### config.mk
export PLATFORM = ihp-sg13g2
export DESIGN_NAME = magma_iter_coder
export DESIGN_NICKNAME = d
export VERILOG_FILES = /design/src/rtl/magma_pkg.sv /design/src/rtl/magma_round.sv /design/src/rtl/magma_iter_coder.sv
export SDC_FILE = /design/constraint.sdc
export NUM_CORES = 1
export LEC_CHECK = 0
export BUFFER_PORTS_ARGS = -buffer_cell sg13g2_buf_2
export CAP_MARGIN = 15
export CORE_UTILIZATION = 41
export DETAILED_ROUTE_END_ITERATION = 16
export PLACE_DENSITY_LB_ADDON = 0.1
export SLEW_MARGIN = 25
export SYNTH_ARGS = -nofsm -noshare
export SYNTH_HDL_FRONTEND = slang
export SYNTH_SLANG_ARGS = --single-unit
### constraint.sdc
create_clock -name clk_i -period 4.1 [get_ports clk_i]
set_input_delay 0 -clock clk_i [delete_from_list [all_inputs] [get_ports clk_i]]
set_output_delay 0 -clock clk_i [all_outputs]
set_load 0.02 [all_outputs]
### src/rtl/magma_pkg.sv
// magma_pkg: shared constants and helpers for the Magma / GOST 28147-89 coder.
// Holds the S-box, the build-time default key, the FSM state codes, the
// round-key schedule and the combined substitute-and-rotate function.
package magma_pkg;

    localparam int BLOCK_WIDTH = 64;
    localparam int KEY_BITS    = 256;
    localparam int NUM_ROUNDS  = 32;

    // S-box id-tc26-gost-28147-param-Z. Row j substitutes nibble j of the
    // word (row 0 = least significant nibble); entry v of a row sits at
    // bits [63-4v -: 4] of that row.
    localparam logic [0:7][63:0] SBOX = {
        64'hc462a5b9e8d703f1,
        64'h68239a5c1e47bd0f,
        64'hb3582fade174c960,
        64'hc821d4f670a53e9b,
        64'h7f5a816d093eb42c,
        64'h5df692cab78143e0,
        64'h8e25691cf4b0da37,
        64'h17ed05834fa69cb2
    };

    // Key loaded by reset when the default-key build option is enabled.
    localparam logic [KEY_BITS-1:0] DEFAULT_KEY =
        256'h96696996_69969669_69969669_96696996_69969669_96696996_96696996_69969669;

    // FSM state codes, kept as plain constants so older netlists and
    // debug scripts that match on the raw encoding keep working.
    typedef logic [1:0] state_t;
    localparam state_t ST_IDLE = 2'b00;
    localparam state_t ST_RUN  = 2'b01;
    localparam state_t ST_OUT  = 2'b10;

    // Round-key index for round r. Encryption walks K0..K7 three times and
    // then K7..K0; decryption walks K0..K7 once and then K7..K0 three times.
    // 7 - r%8 is simply the bitwise complement of the low three bits.
    function automatic logic [2:0] key_index(input logic [4:0] r, input logic decrypt);
        logic forward;
        forward = decrypt ? (r < 5'd8) : (r < 5'd24);
        return forward ? r[2:0] : ~r[2:0];
    endfunction

    // Substitute all eight nibbles through their S-box row, then rotate
    // the 32-bit result left by 11.
    function automatic logic [31:0] g_func(input logic [31:0] a);
        logic [31:0] s;
        int          v;
        s = '0;
        for (int j = 0; j < 8; j++) begin
            v            = int'(a[4*j +: 4]);
            s[4*j +: 4]  = SBOX[j][63-4*v -: 4];
        end
        return {s[20:0], s[31:21]};
    endfunction

endpackage

### src/rtl/magma_round.sv
// magma_round: one combinational Magma Feistel round. The final-round input
// suppresses the half swap so that the last round leaves n1 in place and
// folds the round function into n2.
module magma_round
    import magma_pkg::*;
(
    input  logic [31:0] n1,
    input  logic [31:0] n2,
    input  logic [31:0] round_key,
    input  logic        final_round,
    output logic [31:0] n1_next,
    output logic [31:0] n2_next
);

    logic [31:0] t;

    // Round function on the key-mixed n1 half (addition is modulo 2^32).
    always_comb begin
        t = g_func(n1 + round_key);
    end

    // Feistel step: swap halves on every round except the last one.
    always_comb begin
        // NOTE: both outputs get a value before the if, so no path leaves
        // them unassigned and no latch is inferred.
        n1_next = n2 ^ t;
        n2_next = n1;
        if (final_round) begin
            n1_next = n1;
            n2_next = n2 ^ t;
        end
    end

endmodule

### src/rtl/magma_iter_coder.sv
// magma_iter_coder: iterative Magma / GOST 28147-89 64-bit block cipher core
// with a runtime-loadable 256-bit key, per-block encrypt/decrypt selection
// and ROUNDS_PER_CYCLE rounds unrolled per clock (32/ROUNDS_PER_CYCLE RUN
// cycles per block).
//
// Build option MAGMA_DEFAULT_KEY_EN: when defined, reset loads DEFAULT_KEY
// and key_loaded_o is 1 out of reset. When undefined, reset clears the key,
// key_loaded_o is 0 and no block is accepted until the first key write.
module magma_iter_coder
    import magma_pkg::*;
#(
    parameter int ROUNDS_PER_CYCLE = 1,
    parameter int TDATA_WIDTH      = 64,
    parameter int KEY_WIDTH        = 256
) (
    input  logic                   clk_i,
    input  logic                   rst_i,
    input  logic [KEY_WIDTH-1:0]   key_i,
    input  logic                   key_valid_i,
    output logic                   key_loaded_o,
    input  logic                   ss_tvalid_i,
    input  logic [TDATA_WIDTH-1:0] ss_tdata_i,
    input  logic                   ss_tuser_i,
    output logic                   ss_tready_o,
    output logic                   sm_tvalid_o,
    output logic [TDATA_WIDTH-1:0] sm_tdata_o,
    input  logic                   sm_tready_i,
    output logic                   busy_o
);

    // ------------------------------------------------------------------
    // Parameter legality: anything outside the supported set is rejected
    // at elaboration rather than producing a silently wrong cipher.
    // ------------------------------------------------------------------
    if (!(ROUNDS_PER_CYCLE == 1 || ROUNDS_PER_CYCLE == 2 || ROUNDS_PER_CYCLE == 4 ||
          ROUNDS_PER_CYCLE == 8 || ROUNDS_PER_CYCLE == 16 || ROUNDS_PER_CYCLE == 32)) begin : g_bad_rpc
        $error("magma_iter_coder: ROUNDS_PER_CYCLE must be 1, 2, 4, 8, 16 or 32");
    end
    if (TDATA_WIDTH != BLOCK_WIDTH) begin : g_bad_tdata
        $error("magma_iter_coder: TDATA_WIDTH must be 64");
    end
    if (KEY_WIDTH != KEY_BITS) begin : g_bad_key
        $error("magma_iter_coder: KEY_WIDTH must be 256");
    end

    // Counter step (modulo 32, so 32 rounds per cycle steps by zero) and the
    // counter value seen on the RUN cycle that completes round 31.
    localparam logic [4:0] CNT_STEP = 5'(ROUNDS_PER_CYCLE % NUM_ROUNDS);
    localparam logic [4:0] CNT_LAST = 5'(NUM_ROUNDS - ROUNDS_PER_CYCLE);

`ifdef MAGMA_DEFAULT_KEY_EN
    localparam logic [KEY_WIDTH-1:0] RESET_KEY        = DEFAULT_KEY;
    localparam logic                 RESET_KEY_LOADED = 1'b1;
`else
    localparam logic [KEY_WIDTH-1:0] RESET_KEY        = '0;
    localparam logic                 RESET_KEY_LOADED = 1'b0;
`endif

    state_t                 state;
    logic [31:0]            n1;
    logic [31:0]            n2;
    logic                   mode;
    logic [4:0]             round_cnt;
    logic [KEY_WIDTH-1:0]   key_reg;
    logic                   key_loaded;
    logic                   out_valid;
    logic [TDATA_WIDTH-1:0] out_data;
    logic [31:0]            key_words [8];
    logic [31:0]            n1_last;
    logic [31:0]            n2_last;
    logic                   accept;

    // Split the key register into the eight 32-bit round keys, K0 on top.
    for (genvar i = 0; i < 8; i++) begin : g_key_word
        assign key_words[i] = key_reg[KEY_WIDTH-1-32*i -: 32];
    end

    // ------------------------------------------------------------------
    // Unrolled round chain. Stage k evaluates round round_cnt + k; each
    // stage owns its output halves so the chain is a straight pipeline of
    // distinct nets.
    // ------------------------------------------------------------------
    for (genvar k = 0; k < ROUNDS_PER_CYCLE; k++) begin : g_round
        logic [4:0]  round_num;
        logic [2:0]  key_sel;
        logic [31:0] round_key;
        logic        last_round;
        logic [31:0] n1_in;
        logic [31:0] n2_in;
        logic [31:0] n1_out;
        logic [31:0] n2_out;

        assign round_num  = round_cnt + 5'(k);
        assign key_sel    = key_index(round_num, mode);
        assign round_key  = key_words[key_sel];
        assign last_round = (round_num == 5'd31);

        if (k == 0) begin : g_first
            assign n1_in = n1;
            assign n2_in = n2;
        end else begin : g_chain
            assign n1_in = g_round[k-1].n1_out;
            assign n2_in = g_round[k-1].n2_out;
        end

        magma_round u_round (
            .n1          (n1_in),
            .n2          (n2_in),
            .round_key   (round_key),
            .final_round (last_round),
            .n1_next     (n1_out),
            .n2_next     (n2_out)
        );
    end

    assign n1_last = g_round[ROUNDS_PER_CYCLE-1].n1_out;
    assign n2_last = g_round[ROUNDS_PER_CYCLE-1].n2_out;

    // ------------------------------------------------------------------
    // Handshake. A key write in IDLE masks ready, which gives the key
    // priority over a block presented in the same cycle.
    // ------------------------------------------------------------------
    assign ss_tready_o  = !rst_i && (state == ST_IDLE) && key_loaded && !key_valid_i;
    assign accept       = ss_tvalid_i && ss_tready_o;

    assign key_loaded_o = key_loaded;
    assign sm_tvalid_o  = out_valid;
    assign sm_tdata_o   = out_data;
    assign busy_o       = (state != ST_IDLE);

    // FSM, round counter, working halves, key register and output register.
    always_ff @(posedge clk_i) begin
        // NOTE: every register here is written with non-blocking assignments
        // so all of them update from pre-edge values in the same clock.
        if (rst_i) begin
            // NOTE: the working halves are cleared on reset as well so a
            // discarded block leaves no residue; the key register follows the
            // build option.
            state      <= ST_IDLE;
            n1         <= '0;
            n2         <= '0;
            mode       <= 1'b0;
            round_cnt  <= '0;
            key_reg    <= RESET_KEY;
            key_loaded <= RESET_KEY_LOADED;
            out_valid  <= 1'b0;
            out_data   <= '0;
        end else begin
            case (state)
                ST_IDLE: begin
                    if (key_valid_i) begin
                        key_reg    <= key_i;
                        key_loaded <= 1'b1;
                    end else if (accept) begin
                        n1        <= ss_tdata_i[31:0];
                        n2        <= ss_tdata_i[63:32];
                        mode      <= ss_tuser_i;
                        round_cnt <= '0;
                        state     <= ST_RUN;
                    end
                end
                ST_RUN: begin
                    n1        <= n1_last;
                    n2        <= n2_last;
                    round_cnt <= round_cnt + CNT_STEP;
                    if (round_cnt == CNT_LAST) begin
                        out_valid <= 1'b1;
                        out_data  <= {n2_last, n1_last};
                        state     <= ST_OUT;
                    end
                end
                ST_OUT: begin
                    if (sm_tready_i) begin
                        out_valid <= 1'b0;
                        state     <= ST_IDLE;
                    end
                end
                default: begin
                    state <= ST_IDLE;
                end
            endcase
        end
    end

endmodule

After elaboration in Yosys (flattened, before gate mapping)
Index checks and enable logic that the tools add are counted.
Widths: inputs -> output; s select.
- register bits: 394
- output and inout port bits: 68
- word-level logic and storage cells: 81
- reduce and logical (&&, ||, !) cells: 16
- $add $sub $neg: 10
- bitwise logic cells: 4
- magnitude comparators: 3
- mux-type cells: 24
- equal/unequal tests: 7
- shift-type cells: 8
- operator list (operator ; number):
    $shiftx 67x32->4 const A ; 8
    $mux 32 ; 8
    $pmux 32 s2 ; 2
    $bmux 32 s3 ; 1
    $sub 6x6->7 const A ; 8
    $add 32x32->32 ; 1
    $xor 32x32->32 ; 1
    $mux 5 ; 2
    $pmux 5 s2 ; 1
    $reduce_and 3->1 ; 3
    $mux 2 ; 4
    $ne 2x2->1 const B ; 4
    $pmux 2 s3 ; 1
    $reduce_bool 2->1 ; 3
    $add 5x1->5 const B ; 1
    $eq 5x5->1 const B ; 1
    $lt 5x4->1 const B ; 1
    $lt 5x5->1 const B ; 1
    $ge 4x4->1 const B ; 1
    $logic_and 1x1->1 ; 4
    $not 3->4 ; 1
    $reduce_and 2->1 ; 2
    $reduce_and 4->1 ; 1
    $mux 1 ; 3
    other kinds (8) ; 9

Longest topological paths before layout
Gate-level depths: netlist (run 1).
- depth after elaboration: 13
- depth in mapped cells: 31

Modules after synthesis
A second synthesis (run 1) with hierarchy kept.
- cells, all modules: 3484
- area, all modules: 49661.6 um2
- by module, submodules not included (module ; cells an instance ; sequential area each (um2) ; times used ; area each (um2)):
    magma_iter_coder ; 2524 ; 19301.6 ; 1 ; 39585.3
    magma_round ; 960 ; 0.0 ; 1 ; 10076.3

Worst setup path after synthesis (run 1)
Ideal clock, no wire load.
- path type: flip-flop to flip-flop
- start point: reg mode
- end point: reg n2[7] (netlist: g_round[0].n2_in[7])
- setup slack: 0.563 ns
- required time: 3.972 ns
- buffers on the path: 8
- data arrival time: 3.410 ns
- setup time: 0.128 ns
- stages on the path, launching flop included: 29
- clock period less this slack: 3.537 ns
- cell sequence: dfrbpq_1 -> buf_16 -> or2_1 -> buf_4 -> a221oi_1 -> buf_8 -> buf_16 -> mux2_1 -> mux4_1 -> buf_2 -> nor2_1 -> nand3b_1 -> a21o_1 -> nand4_1 -> a21oi_2 -> a21o_1 -> a22oi_1 -> buf_4 -> or4_1 -> a21o_1 -> buf_4 -> and3_1 -> o21ai_1 -> xnor2_1 -> buf_4 -> nor2_1 -> a221oi_1 -> mux2_1 -> o21ai_1
- cells in the longest elaborated chain, start to end: 12
- ends and longest elaborated chain (item ; line ; source):
    start: declaration ; magma_iter_coder.sv:62 ; logic mode;
    start signal: assignment ; magma_iter_coder.sv:157 ; mode <= ss_tuser_i;
    $mux 1 ; magma_pkg.sv:40 ; forward = decrypt ? (r < 5'd8) : (r < 5'd24);
    $mux 3 ; magma_pkg.sv:41 ; return forward ? r[2:0] : ~r[2:0];
    $not 3->4 (not written as such) ; magma_iter_coder.sv:95 ; assign round_key = key_words[key_sel];
    $bmux 32 s3 ; magma_iter_coder.sv:95 ;
    $mux 32 (not written as such) (2 in series) ; magma_iter_coder.sv:95 ;
    $add 32x32->32 ; magma_round.sv:19 ; t = g_func(n1 + round_key);
    $sub 6x6->7 ; magma_pkg.sv:52 ; s[4*j +: 4] = SBOX[j][63-4*v -: 4];
    $shiftx 67x32->4 ; magma_pkg.sv:52 ;
    $xor 32x32->32 ; magma_round.sv:30 ; n2_next = n2 ^ t;
    $mux 32 ; magma_round.sv:28 ; if (final_round) begin
    $pmux 32 s2 ; magma_iter_coder.sv:149 ; case (state)
    end signal: assignment ; magma_iter_coder.sv:156 ; n2 <= ss_tdata_i[63:32];
    end signal: assignment ; magma_iter_coder.sv:164 ; n2 <= n2_last;
    end: declaration ; magma_iter_coder.sv:61 ; logic [31:0] n2;
No other way between the ends. The select of a mux whose other input is x is not followed.
A chain may end at the register's enable or synchronous reset.

Worst setup path after layout (run 1)
- start point: reg round_cnt[4]
- end point: reg n2[7] (netlist: g_round[0].n2_in[7])
- cells in the longest elaborated chain, start to end: 13
- elaborated cells on any way between the ends: 15
- classes of those cells: 2 x add/sub; 2 x order compare; 1 x eq/ne; 1 x shift; 7 x mux; 2 x bitwise
- ends and longest elaborated chain (item ; line ; source):
    start: declaration ; magma_iter_coder.sv:63 ; logic [4:0] round_cnt;
    start signal: assignment ; magma_iter_coder.sv:165 ; round_cnt <= round_cnt + CNT_STEP;
    $lt 5x5->1 / $lt 5x4->1 (equally long branches) ; magma_pkg.sv:40 ;
    $mux 1 ; magma_pkg.sv:40 ;
    $mux 3 ; magma_pkg.sv:41 ;
    $not 3->4 (not written as such) ; magma_iter_coder.sv:95 ;
    $bmux 32 s3 ; magma_iter_coder.sv:95 ;
    $mux 32 (not written as such) (2 in series) ; magma_iter_coder.sv:95 ;
    $add 32x32->32 ; magma_round.sv:19 ;
    $sub 6x6->7 ; magma_pkg.sv:52 ;
    $shiftx 67x32->4 ; magma_pkg.sv:52 ;
    $xor 32x32->32 ; magma_round.sv:30 ;
    $mux 32 * ; magma_round.sv:28 ;
    $pmux 32 s2 * ; magma_iter_coder.sv:149 ;
Every way passes the cells marked *; elsewhere a longest branch is shown, timed or not. The select of a mux whose other input is x is not followed.

==> flow_summary.yaml, run 1 <==
timing:
  fin_setup_tns_ns: 0
  drv_fanout: 0
  setup_viol: 0
  hold_viol_final: 0
  finalMaxSlewViolations: 0
  rsz0062_at_grt: "true"
  max_freq_mhz: 256
  worst_clock_skew_ns: 0.0115
  finalCriticalPeriod_ns: 3.91
  worst_pin_slew_ns: 0.427
  post-route-period-util_pct: 95.2
  max-slew-margin-rel_pct: 83.0
worst_hold_path:
  whs_endpoint: "g_round[0].n2_in[1]"
  hold_depth: 5
  hold_path.startpoint: "ss_tdata_i[33]"
  hp-class: "primary input to register"
power_and_ir_drop:
  clock_power_share_pct: 33.6
  comb_power_share_pct: 14.0
  switching_power_mw: 2.14
  leakagePower_nw: 3400
  peakVddDrop_v: 0.0110
  p_per_area_nw_per_um2: 177
  switching_share_pct: 20.2
  p_seq_share_pct: 52.4
  p_int_mw: 8.44
layout:
  largest_register_ffs: 256
  drive_gt1_share_pct: 13.1
  layoutNonFillerInstCount: 4270
  utilization_pct: 55.2
  fill_cells: 6066
  insertedDiodeCount: 0
  area_growth_syn_to_layout_pct: 33.8
  fin_nets: 4591
clock_tree:
  cts_tree: "built"
  cts_root_buf: "buf_16"
  clk_pin_slew_ns: 0.03
  clock_latency_ns: 0.30
  htree_levels: 3
  cts.sinks: 394
  cts_buffers: 59
  clk_path_buf_depth: 3
floorplan:
  tap_cells: 0
  fp.dieH_um: 365
  core_area_um2: 108000
  dieArea_um2: 133000
  dieWidth_um: 365
  rows: 87
  initial_core_util_pct: 41.3
  io_pins: 394
synthesis:
  synth.avg_cell_area_um2: 14.9
  synth_flop_cell: "dfrbpq_1"
  yosysSeqAreaShare_pct: 43.1
  yosysUniqueCellTypes: 40
  synth-seq-cells: 394
  synth_cells: 3002
  syn_area_um2: 44700
  synth_warnings: 1
place:
  gp_congestion: 0.554
  placedCellCount: 3832
  port_buffers: 393
  hpwl_um: 102000
worst_setup_path:
  critPathKind: "register to register"
  rr_worst_depth: 26
  cp.arrival_ns: 4.07
  r2r-end: "g_round[0].n2_in[7]"
  crit_path_end_kind: "register"
  required_ns: 4.26
  path_max_fanout: 8
  reg2reg_slack_ns: 0.19
  r2r-start: "round_cnt[4]"
  worstSetupStartpointType: "register"
grt:
  antenna_found_initial: 0
  grt_remaining_overflow: 0
  globalRouteTotalUtil_pct: 12.2
  grt_pass1_wl_um: 188000
  grt_pass1_vias: 25200
  grt_start_max_net_pins: 9
route:
  vias: 25200
  dr.first_iter.drc_count: 1522
  drtPass1Iterations: 5
  metal3_wirelength_um: 57100
  wl_metal2_um: 65100
  wl_um: 129000
  metal4_length_um: 7080
  drc: 0
  routedWlPerCell_um: 30.3
  avgViaCountPerCell: 5.89
  ant_nets: 0
flow_run:
  max_cap_violations: 0
status:
  status: "complete, no violations"
[cell usage after synthesis (26+ instances only)]
cell type | instances | area share, %
nor2_1 | 141 | 2.3
mux2_1 | 83 | 3.4
a22oi_1 | 26 | 0.63
a21oi_1 | 434 | 8.8
xor2_1 | 31 | 1.0
dfrbpq_1 | 394 | 43
and2_1 | 34 | 0.69
xnor2_1 | 68 | 2.2
mux4_1 | 48 | 4.1
nand2b_1 | 68 | 1.4
nand2_1 | 721 | 12
buf_4 | 26 | 0.84
nor3_1 | 52 | 1.1
buf_1 | 239 | 3.9
o21ai_1 | 162 | 3.3
nand4_1 | 31 | 0.75
buf_2 | 33 | 0.67
a221oi_1 | 80 | 2.6
inv_1 | 88 | 1.1
nand3_1 | 57 | 1.2
[worst max-delay path by stage]
stage / depth (start not counted) / slack [ns] / startpoint / to
3_3_place_gp: 23 / 0.08 / mode / g_round[0].n2_in[7]
5_1_grt: 23 / -0.09 / mode / g_round[0].n1_in[9]
3_5_place_dp: 24 / -0.07 / mode / g_round[0].n2_in[29]
6_report: 26 / 0.19 / round_cnt[4] / g_round[0].n2_in[7]
4_1_cts: 22 / 0.0004 / mode / g_round[0].n1_in[9]
2_1_floorplan: 28 / 0.56 / mode / g_round[0].n2_in[7]
[timing repair]
item | in CTS | in global routing
endpoints found under the setup margin | 18 | 65
setup buffers | 1 | 58
endpoints found under the hold margin | 315 | 0
gates resized for setup | 5 | 55
hold buffers | 314 | 0
pin swaps | 3 | 46
[through the flow]
stage / worst slack [ns] / hold slack (ns) / power, mW / instance area, um2
CTS: 0.000434 / 0.000252 / 10.6 / 59200
floorplan: 0.563 / 0.0736 / 6.35 / 47600
finish: 0.195 / 0.0538 / 10.6 / 59900
global placement: 0.0808 / 0.174 / 6.79 / 51100
global route: -0.0871 / 0.0141 / 10.9 / 59900
detailed placement: -0.0679 / 0.176 / 6.82 / 51100
[kinds of logic after synthesis]
logic type / synth area share, %
AO/OA/AOI/OAI: 16.3
XOR/XNOR: 3.21
buffers and inverters: 7.43
flip-flops: 43.1
multiplexers: 7.45
other: 0.0162
AND/OR/NAND/NOR: 22.5
[worst max-delay path: stages, from the launching register on]
cell and delay (ns):
dfrbpq_1 0.18, buf_2 0.12, and2_1 0.09, a221oi_1 0.20, buf_4 0.18, buf_4 0.14, a21oi_1 0.06, a221oi_1 0.16
o21ai_1 0.17, nand2b_1 0.14, a221oi_1 0.20, o21ai_1 0.11, buf_2 0.11, a21oi_2 0.10, a21o_1 0.16, a22oi_1 0.12
or4_1 0.24, a21o_2 0.18, nand4_1 0.06, nand4_1 0.23, a21oi_2 0.14, buf_2 0.12, o21ai_1 0.07, a221oi_1 0.15
buf_2 0.12, mux2_1 0.17, o21ai_1 0.05
[cell usage in the layout (no fill, tap or decap), drive strengths merged]
cell type,Yosys,final
nor2,145,145
and4,4,4
xor2,31,31
xnor2,68,68
nor2b,24,24
and2,34,34
nor3,52,52
a21oi,441,441
buf,314,875
a21o,25,25
o21ai,162,162
nand2b,69,69
inv,90,90
tiehi,1,394
mux4,48,48
dfrbpq,394,394
a22oi,26,26
or4,9,9
nand3b,21,21
nor4,21,21
nand3,57,57
a221oi,80,80
nand2,722,722
and3,14,14
dlygate4sd3,0,314
or3,12,12
or2,24,24
nand4,31,31
mux2,83,83
[layer usage]
layer	up-vias	share of wire, %	track usage [%]
Metal4	19	5.5	0.897
Metal2	11600	50	29.5
Metal3	820	44	19.4
Metal1	12700	-	-
Metal5	-	0.099	0
[power by group through the flow]
| stage | clock network (mW) | registers [mW] | logic, mW |
|---|---|---|---|
| 6_report | 3.56 | 5.55 | 1.48 |
| 5_1_grt | 3.73 | 5.56 | 1.62 |
| 4_1_cts | 3.59 | 5.55 | 1.42 |
| 3_5_place_dp | 0 | 5.59 | 1.23 |
| 3_3_place_gp | 0 | 5.58 | 1.21 |
| 2_1_floorplan | 0 | 5.52 | 0.828 |
[area by class of cell]
cell class,instances,area [um2],share of cell area (%)
clock buffers,66,2990,5.00
multi-input cells,2203,22200,37.1
flip-flops and latches,394,19300,32.2
repair buffers,1123,12000,20.1
inverters,90,494,0.824
tie cells,394,2860,4.78
Note: power is estimated with default switching activity, not from simulation.
==> run 2, diff against run 1 <==
Settings changed: BUFFER_PORTS_ARGS -buffer_cell sg13g2_buf_2 to unset, DONT_BUFFER_PORTS set to 1.
==> run 2 against run 1 <==
The run now ends with negative hold slack unresolved. Clock power barely moved. Die area unchanged. Critical endpoint is now g_round[0].n1_in[10]. Clock skew grew 0.0042 ns. Register-to-register slack lost 0.08 ns. Worst setup slack worse by 0.078 ns. Highest routed layer unchanged. First-iteration DRC count decreased by 7.6%. Fmax shrank 2.0%. Routed wire length is 0.13% higher. Critical path depth did not move.
==> flow_summary.yaml, run 2 (synthesized netlist as in run 1, its figures left out) <==
status:
  status: "complete, but fails checks"
  violations: "negative hold slack"
layout:
  fin_area_um2: 59100
  fill_cells: 6063
  final_common_cell: "nand2_1"
  largest_register_ffs: 256
  layoutNonFillerInstCount: 4063
  final_cell_mix: "nand2_1 (717), dlygate4sd3_1 (447), a21oi_1 (426), tiehi (394), dfrbpq_1 (389)"
  insertedDiodeCount: 0
  utilization_pct: 54.5
  drive_gt1_share_pct: 5.39
  area_growth_syn_to_layout_pct: 32.2
  fin_nets: 4384
floorplan:
  io_pins: 394
  tap_cells: 0
  dieArea_um2: 133000
  initial_core_util_pct: 41.3
  fp.dieH_um: 365
  rows: 87
  core_area_um2: 108000
  dieWidth_um: 365
timing:
  worst_pin_slew_ns: 0.522
  finalMaxSlewViolations: 0
  max_freq_mhz: 251
  finalCriticalPeriod_ns: 3.98
  setup_viol: 0
  drv_fanout: 0
  rsz0062_at_grt: "true"
  post-route-period-util_pct: 97.1
  worst_clock_skew_ns: 0.0156
  max-slew-margin-rel_pct: 79.2
  hold_viol_final: 126
  hold_ws_ns: -0.127
grt:
  grt_pass1_wl_um: 186000
  antenna_found_initial: 2
  grt_remaining_overflow: 0
  globalRouteTotalUtil_pct: 12.1
  grt_pass1_vias: 24500
  grt_start_max_net_pins: 249
clock_tree:
  clk_path_buf_depth: 3
  htree_levels: 3
  clk_pin_slew_ns: 0.03
  cts_tree: "built"
  cts.sinks: 394
  cts_buffers: 59
  cts_root_buf: "buf_16"
  clock_latency_ns: 0.30
worst_hold_path:
  hp-class: "primary input to register"
  hold_depth: 1
worst_setup_path:
  crit_path_end_kind: "register"
  rr_worst_depth: 26
  required_ns: 4.25
  path_max_fanout: 8
  cp.arrival_ns: 4.13
  worstSetupStartpointType: "register"
  critPathKind: "register to register"
place:
  port_buffers: 0
  placedInstanceArea_um2: 47900
  gp_congestion: 0.555
  placedCellCount: 3484
  hpwl_um: 97900
power_and_ir_drop:
  peakVddDrop_v: 0.00799
  p_total_mw: 10.6
  leakagePower_nw: 3460
  p_per_area_nw_per_um2: 180
route:
  drc: 0
  routedWlPerCell_um: 31.9
  ant_nets: 0
  drtPass1Iterations: 5
  avgViaCountPerCell: 6.05
  wl_um: 130000
  dr.first_iter.drc_count: 1407
  vias: 24600
flow_run:
  max_cap_violations: 0
-- run 2: changes by cell type in the layout (fill, tap and decap cells not counted), moves of 3 or more --
cell	previous run	this run
buf_4	16	20
nor3_2	1	5
nor3_1	51	47
buf_2	431	65
buf_8	5	14
a21oi_2	12	15
buf_1	356	370
a21oi_1	429	426
dlygate4sd3_1	314	447
-- run 2: cell type report --
cell class | instances | area (um2) | area share (%)
clock buffers | 66 | 2990 | 5.06
multi-input cells | 2203 | 22300 | 37.7
tie cells | 394 | 2860 | 4.84
inverters | 90 | 494 | 0.835
flip-flops and latches | 394 | 19300 | 32.7
repair buffers | 916 | 11200 | 18.9
-- run 2: stage by stage --
step           hold slack (ns)  setup WS, ns  setup TNS, ns
2_1_floorplan           0.0736         0.563              0
3_3_place_gp            0.0950        0.0344              0
3_5_place_dp            0.0887      -0.00672        -0.0116
4_1_cts                 0.0224     0.0000320              0
5_1_grt                 0.0374        -0.120          -1.40
6_report                -0.127         0.117              0
-- run 2: metal layers --
| metal | global-route usage, % | up-vias | routed length, um |
|---|---|---|---|
| Metal5 | 0 | - | 81 |
| Metal4 | 0.828 | 12 | 6710 |
| Metal3 | 19.5 | 856 | 57600 |
| Metal2 | 29.2 | 11400 | 65100 |
| Metal1 | - | 12300 | - |
-- run 2: final timing paths --
path                                  start                   end  slack [ns]
worst max-delay path                   mode  g_round[0].n1_in[10]        0.12
worst min-delay path                  rst_i  g_round[0].n2_in[18]       -0.13
worst max register to register         mode  g_round[0].n1_in[10]        0.12
worst min register to register  key_reg[17]           key_reg[17]        0.30
-- run 2: what timing repair did --
item / in CTS / in global routing
gates resized for setup: 2 / 94
hold endpoints to repair: 353 / 0
endpoints found under the setup margin: 6 / 70
hold buffers: 447 / 0
cloned: 0 / 0
setup buffers: 0 / 51
pin swaps: 0 / 53
-- run 2: critical path: stages, from the launching register on --
cell and delay (ns):
dfrbpq_2 0.21, buf_4 0.12, a21oi_1 0.06, a221oi_1 0.21
buf_8 0.14, buf_4 0.11, mux2_1 0.18, mux4_1 0.29
nor2_2 0.09, buf_1 0.09, nand3b_1 0.08, a21o_1 0.15
nand4_1 0.14, a21oi_2 0.11, a21o_1 0.16, a22oi_1 0.14
or4_1 0.26, a21o_2 0.18, nand4_1 0.07, nand4_1 0.19
buf_2 0.14, and2_2 0.11, nor3_1 0.15, buf_1 0.11
mux2_1 0.10, a221oi_1 0.09, a221oi_1 0.17
-- run 2: power by group --
| group | switching (mW) | total [mW] | internal, mW |
|---|---|---|---|
| Combinational | 0.794 | 1.51 | 0.720 |
| Clock | 1.24 | 3.58 | 2.34 |
| Sequential | 0.109 | 5.55 | 5.44 |
| Total | 2.14 | 10.6 | 8.50 |
==> run 3, diff against run 2 <==
Settings changed: CORE_MARGIN set to 20.
==> run 3 against run 2 <==
The flow still finishes with violations (negative hold slack). Non-clock buffer count is 78 lower. Cell area decreased by 1.7%. Critical path depth is 1 lower. Sequential power about the same. Via count shrank 0.29%. Die area increased by 2.8%. Sequential share of layout area rose by 0.55 points. Total power shrank 0.50%. Clock-buffer cell count unchanged. Register-to-register slack worse by 0.03 ns. Final cell count fell by 1.9%. Clock skew is essentially flat.
==> flow_summary.yaml, run 3 (synthesized netlist as in run 1, its figures left out) <==
status:
  status: "complete, but fails checks"
  violations: "negative hold slack"
layout:
  area_growth_syn_to_layout_pct: 30.0
  final_common_cell: "nand2_1"
  fill_cells: 5991
  insertedDiodeCount: 0
  utilization_pct: 54.2
  largest_register_ffs: 256
  fin_area_um2: 58100
  fin_nets: 4306
  drive_gt1_share_pct: 4.69
  layoutNonFillerInstCount: 3985
  final_cell_mix: "nand2_1 (719), a21oi_1 (425), dlygate4sd3_1 (418), tiehi (394), dfrbpq_1 (389)"
timing:
  finalCriticalPeriod_ns: 4.01
  drv_fanout: 0
  post-route-period-util_pct: 97.8
  max_freq_mhz: 249
  hold_ws_ns: -0.101
  worst_pin_slew_ns: 0.589
  max-slew-margin-rel_pct: 76.5
  worst_clock_skew_ns: 0.0156
  finalMaxSlewViolations: 0
  setup_viol: 0
  rsz0062_at_grt: "true"
  hold_viol_final: 110
route:
  dr.first_iter.drc_count: 1526
  vias: 24500
  ant_nets: 0
  avgViaCountPerCell: 6.15
  routedWlPerCell_um: 33.2
  drc: 0
  wl_um: 132000
  drtPass1Iterations: 5
floorplan:
  fp.dieH_um: 370
  dieWidth_um: 370
  rows: 86
  core_area_um2: 107000
  tap_cells: 0
  dieArea_um2: 137000
  initial_core_util_pct: 41.7
  io_pins: 394
grt:
  grt_start_max_net_pins: 208
  globalRouteTotalUtil_pct: 11.9
  grt_pass1_wl_um: 187000
  antenna_found_initial: 1
  grt_remaining_overflow: 0
  grt_pass1_vias: 23800
worst_setup_path:
  critPathKind: "register to register"
  rr_worst_depth: 25
  path_max_fanout: 8
  worstSetupStartpointType: "register"
  r2r-start: "round_cnt[3]"
  crit_path_end_kind: "register"
  r2r-end: "g_round[0].n2_in[1]"
  cp.arrival_ns: 4.19
  crit_path_start: "round_cnt[3]"
  reg2reg_slack_ns: 0.09
  required_ns: 4.28
place:
  placedCellCount: 3380
  placedInstanceArea_um2: 47000
  hpwl_um: 97900
  gp_congestion: 0.576
  port_buffers: 0
worst_hold_path:
  whs_endpoint: "key_reg[144]"
  hold_path.startpoint: "rst_i"
  hold_depth: 1
  hp-class: "primary input to register"
power_and_ir_drop:
  leakagePower_nw: 3430
  peakVddDrop_v: 0.00531
  p_per_area_nw_per_um2: 182
clock_tree:
  cts.sinks: 394
  clk_pin_slew_ns: 0.03
  cts_tree: "built"
  htree_levels: 3
  clock_latency_ns: 0.30
  clk_path_buf_depth: 3
  cts_buffers: 59
  cts_root_buf: "buf_16"
flow_run:
  max_cap_violations: 0
==> run 3: how the worst max path moves through the flow <==
stage / to / slack (ns) / cells after the start
6_report: g_round[0].n2_in[1] / 0.09 / 25
5_1_grt: g_round[0].n1_in[9] / -0.17 / 24
4_1_cts: g_round[0].n1_in[7] / 0.002 / 23
3_5_place_dp: g_round[0].n1_in[9] / -0.15 / 22
3_3_place_gp: sm_tdata_o[59] / 0.03 / 26
2_1_floorplan: g_round[0].n2_in[7] / 0.56 / 28
==> run 3: area by class of cell <==
class	instances	area (um2)	area share [%]
Inverter	90	497	0.855
Tie cell	394	2860	4.92
Clock buffer	66	2990	5.15
Timing Repair Buffer	838	10200	17.6
Sequential cell	394	19300	33.2
Multi-Input combinational cell	2203	22300	38.3
==> run 3: routing by layer <==
| metal | part of all wire [%] | vias to the layer above | wire length [um] | global-route usage (%) |
|---|---|---|---|---|
| Metal1 | - | 12100 | - | - |
| Metal2 | 49 | 11400 | 65200 | 28.6 |
| Metal4 | 5.4 | 24 | 7130 | 0.629 |
| Metal5 | 0.18 | - | 237 | 0.0297 |
| Metal3 | 45 | 952 | 59600 | 19.3 |
==> run 3: where the power goes <==
| group | total (mW) | internal (mW) | switching, mW |
|---|---|---|---|
| Clock | 3.58 | 2.34 | 1.24 |
| Sequential | 5.55 | 5.44 | 0.110 |
| Combinational | 1.46 | 0.662 | 0.793 |
==> run 3: critical path: stages, from the launching register on <==
cell	delay, ns
dfrbpq_2	0.23
o21ai_1	0.13
buf_1	0.10
a221oi_1	0.17
buf_4	0.19
buf_8	0.10
mux2_1	0.16
mux4_1	0.29
xnor2_1	0.17
nor3_2	0.11
o21ai_1	0.14
nor4_2	0.13
nand2b_2	0.15
buf_1	0.10
a21o_1	0.16
o21ai_1	0.14
and3_1	0.19
nor2_2	0.08
o21ai_1	0.11
mux2_1	0.13
xor2_1	0.19
a21oi_1	0.11
a21oi_1	0.11
a21oi_1	0.06
nor2_1	0.06
dlygate4sd3_1	0.38
==> run 3: what timing repair did <==
| action | 4_1_cts | 5_1_grt |
|---|---|---|
| setup endpoints to repair | 23 | 67 |
| gates resized for setup | 9 | 83 |
| hold endpoints to repair | 347 | 0 |
| hold buffers | 418 | 0 |
| pin swaps | 3 | 56 |
| setup buffers | 8 | 91 |
==> run 3: stage by stage <==
step                TNS, ns  hold slack [ns]  worst slack, ns  power [mW]
finish                    0           -0.101           0.0919        10.6
global route          -2.91           0.0367           -0.167        10.9
CTS                       0         0.000530          0.00209        10.5
detailed placement    -1.26            0.111           -0.145        6.68
global placement          0            0.109           0.0298        6.65
floorplan                 0           0.0736            0.563        6.35
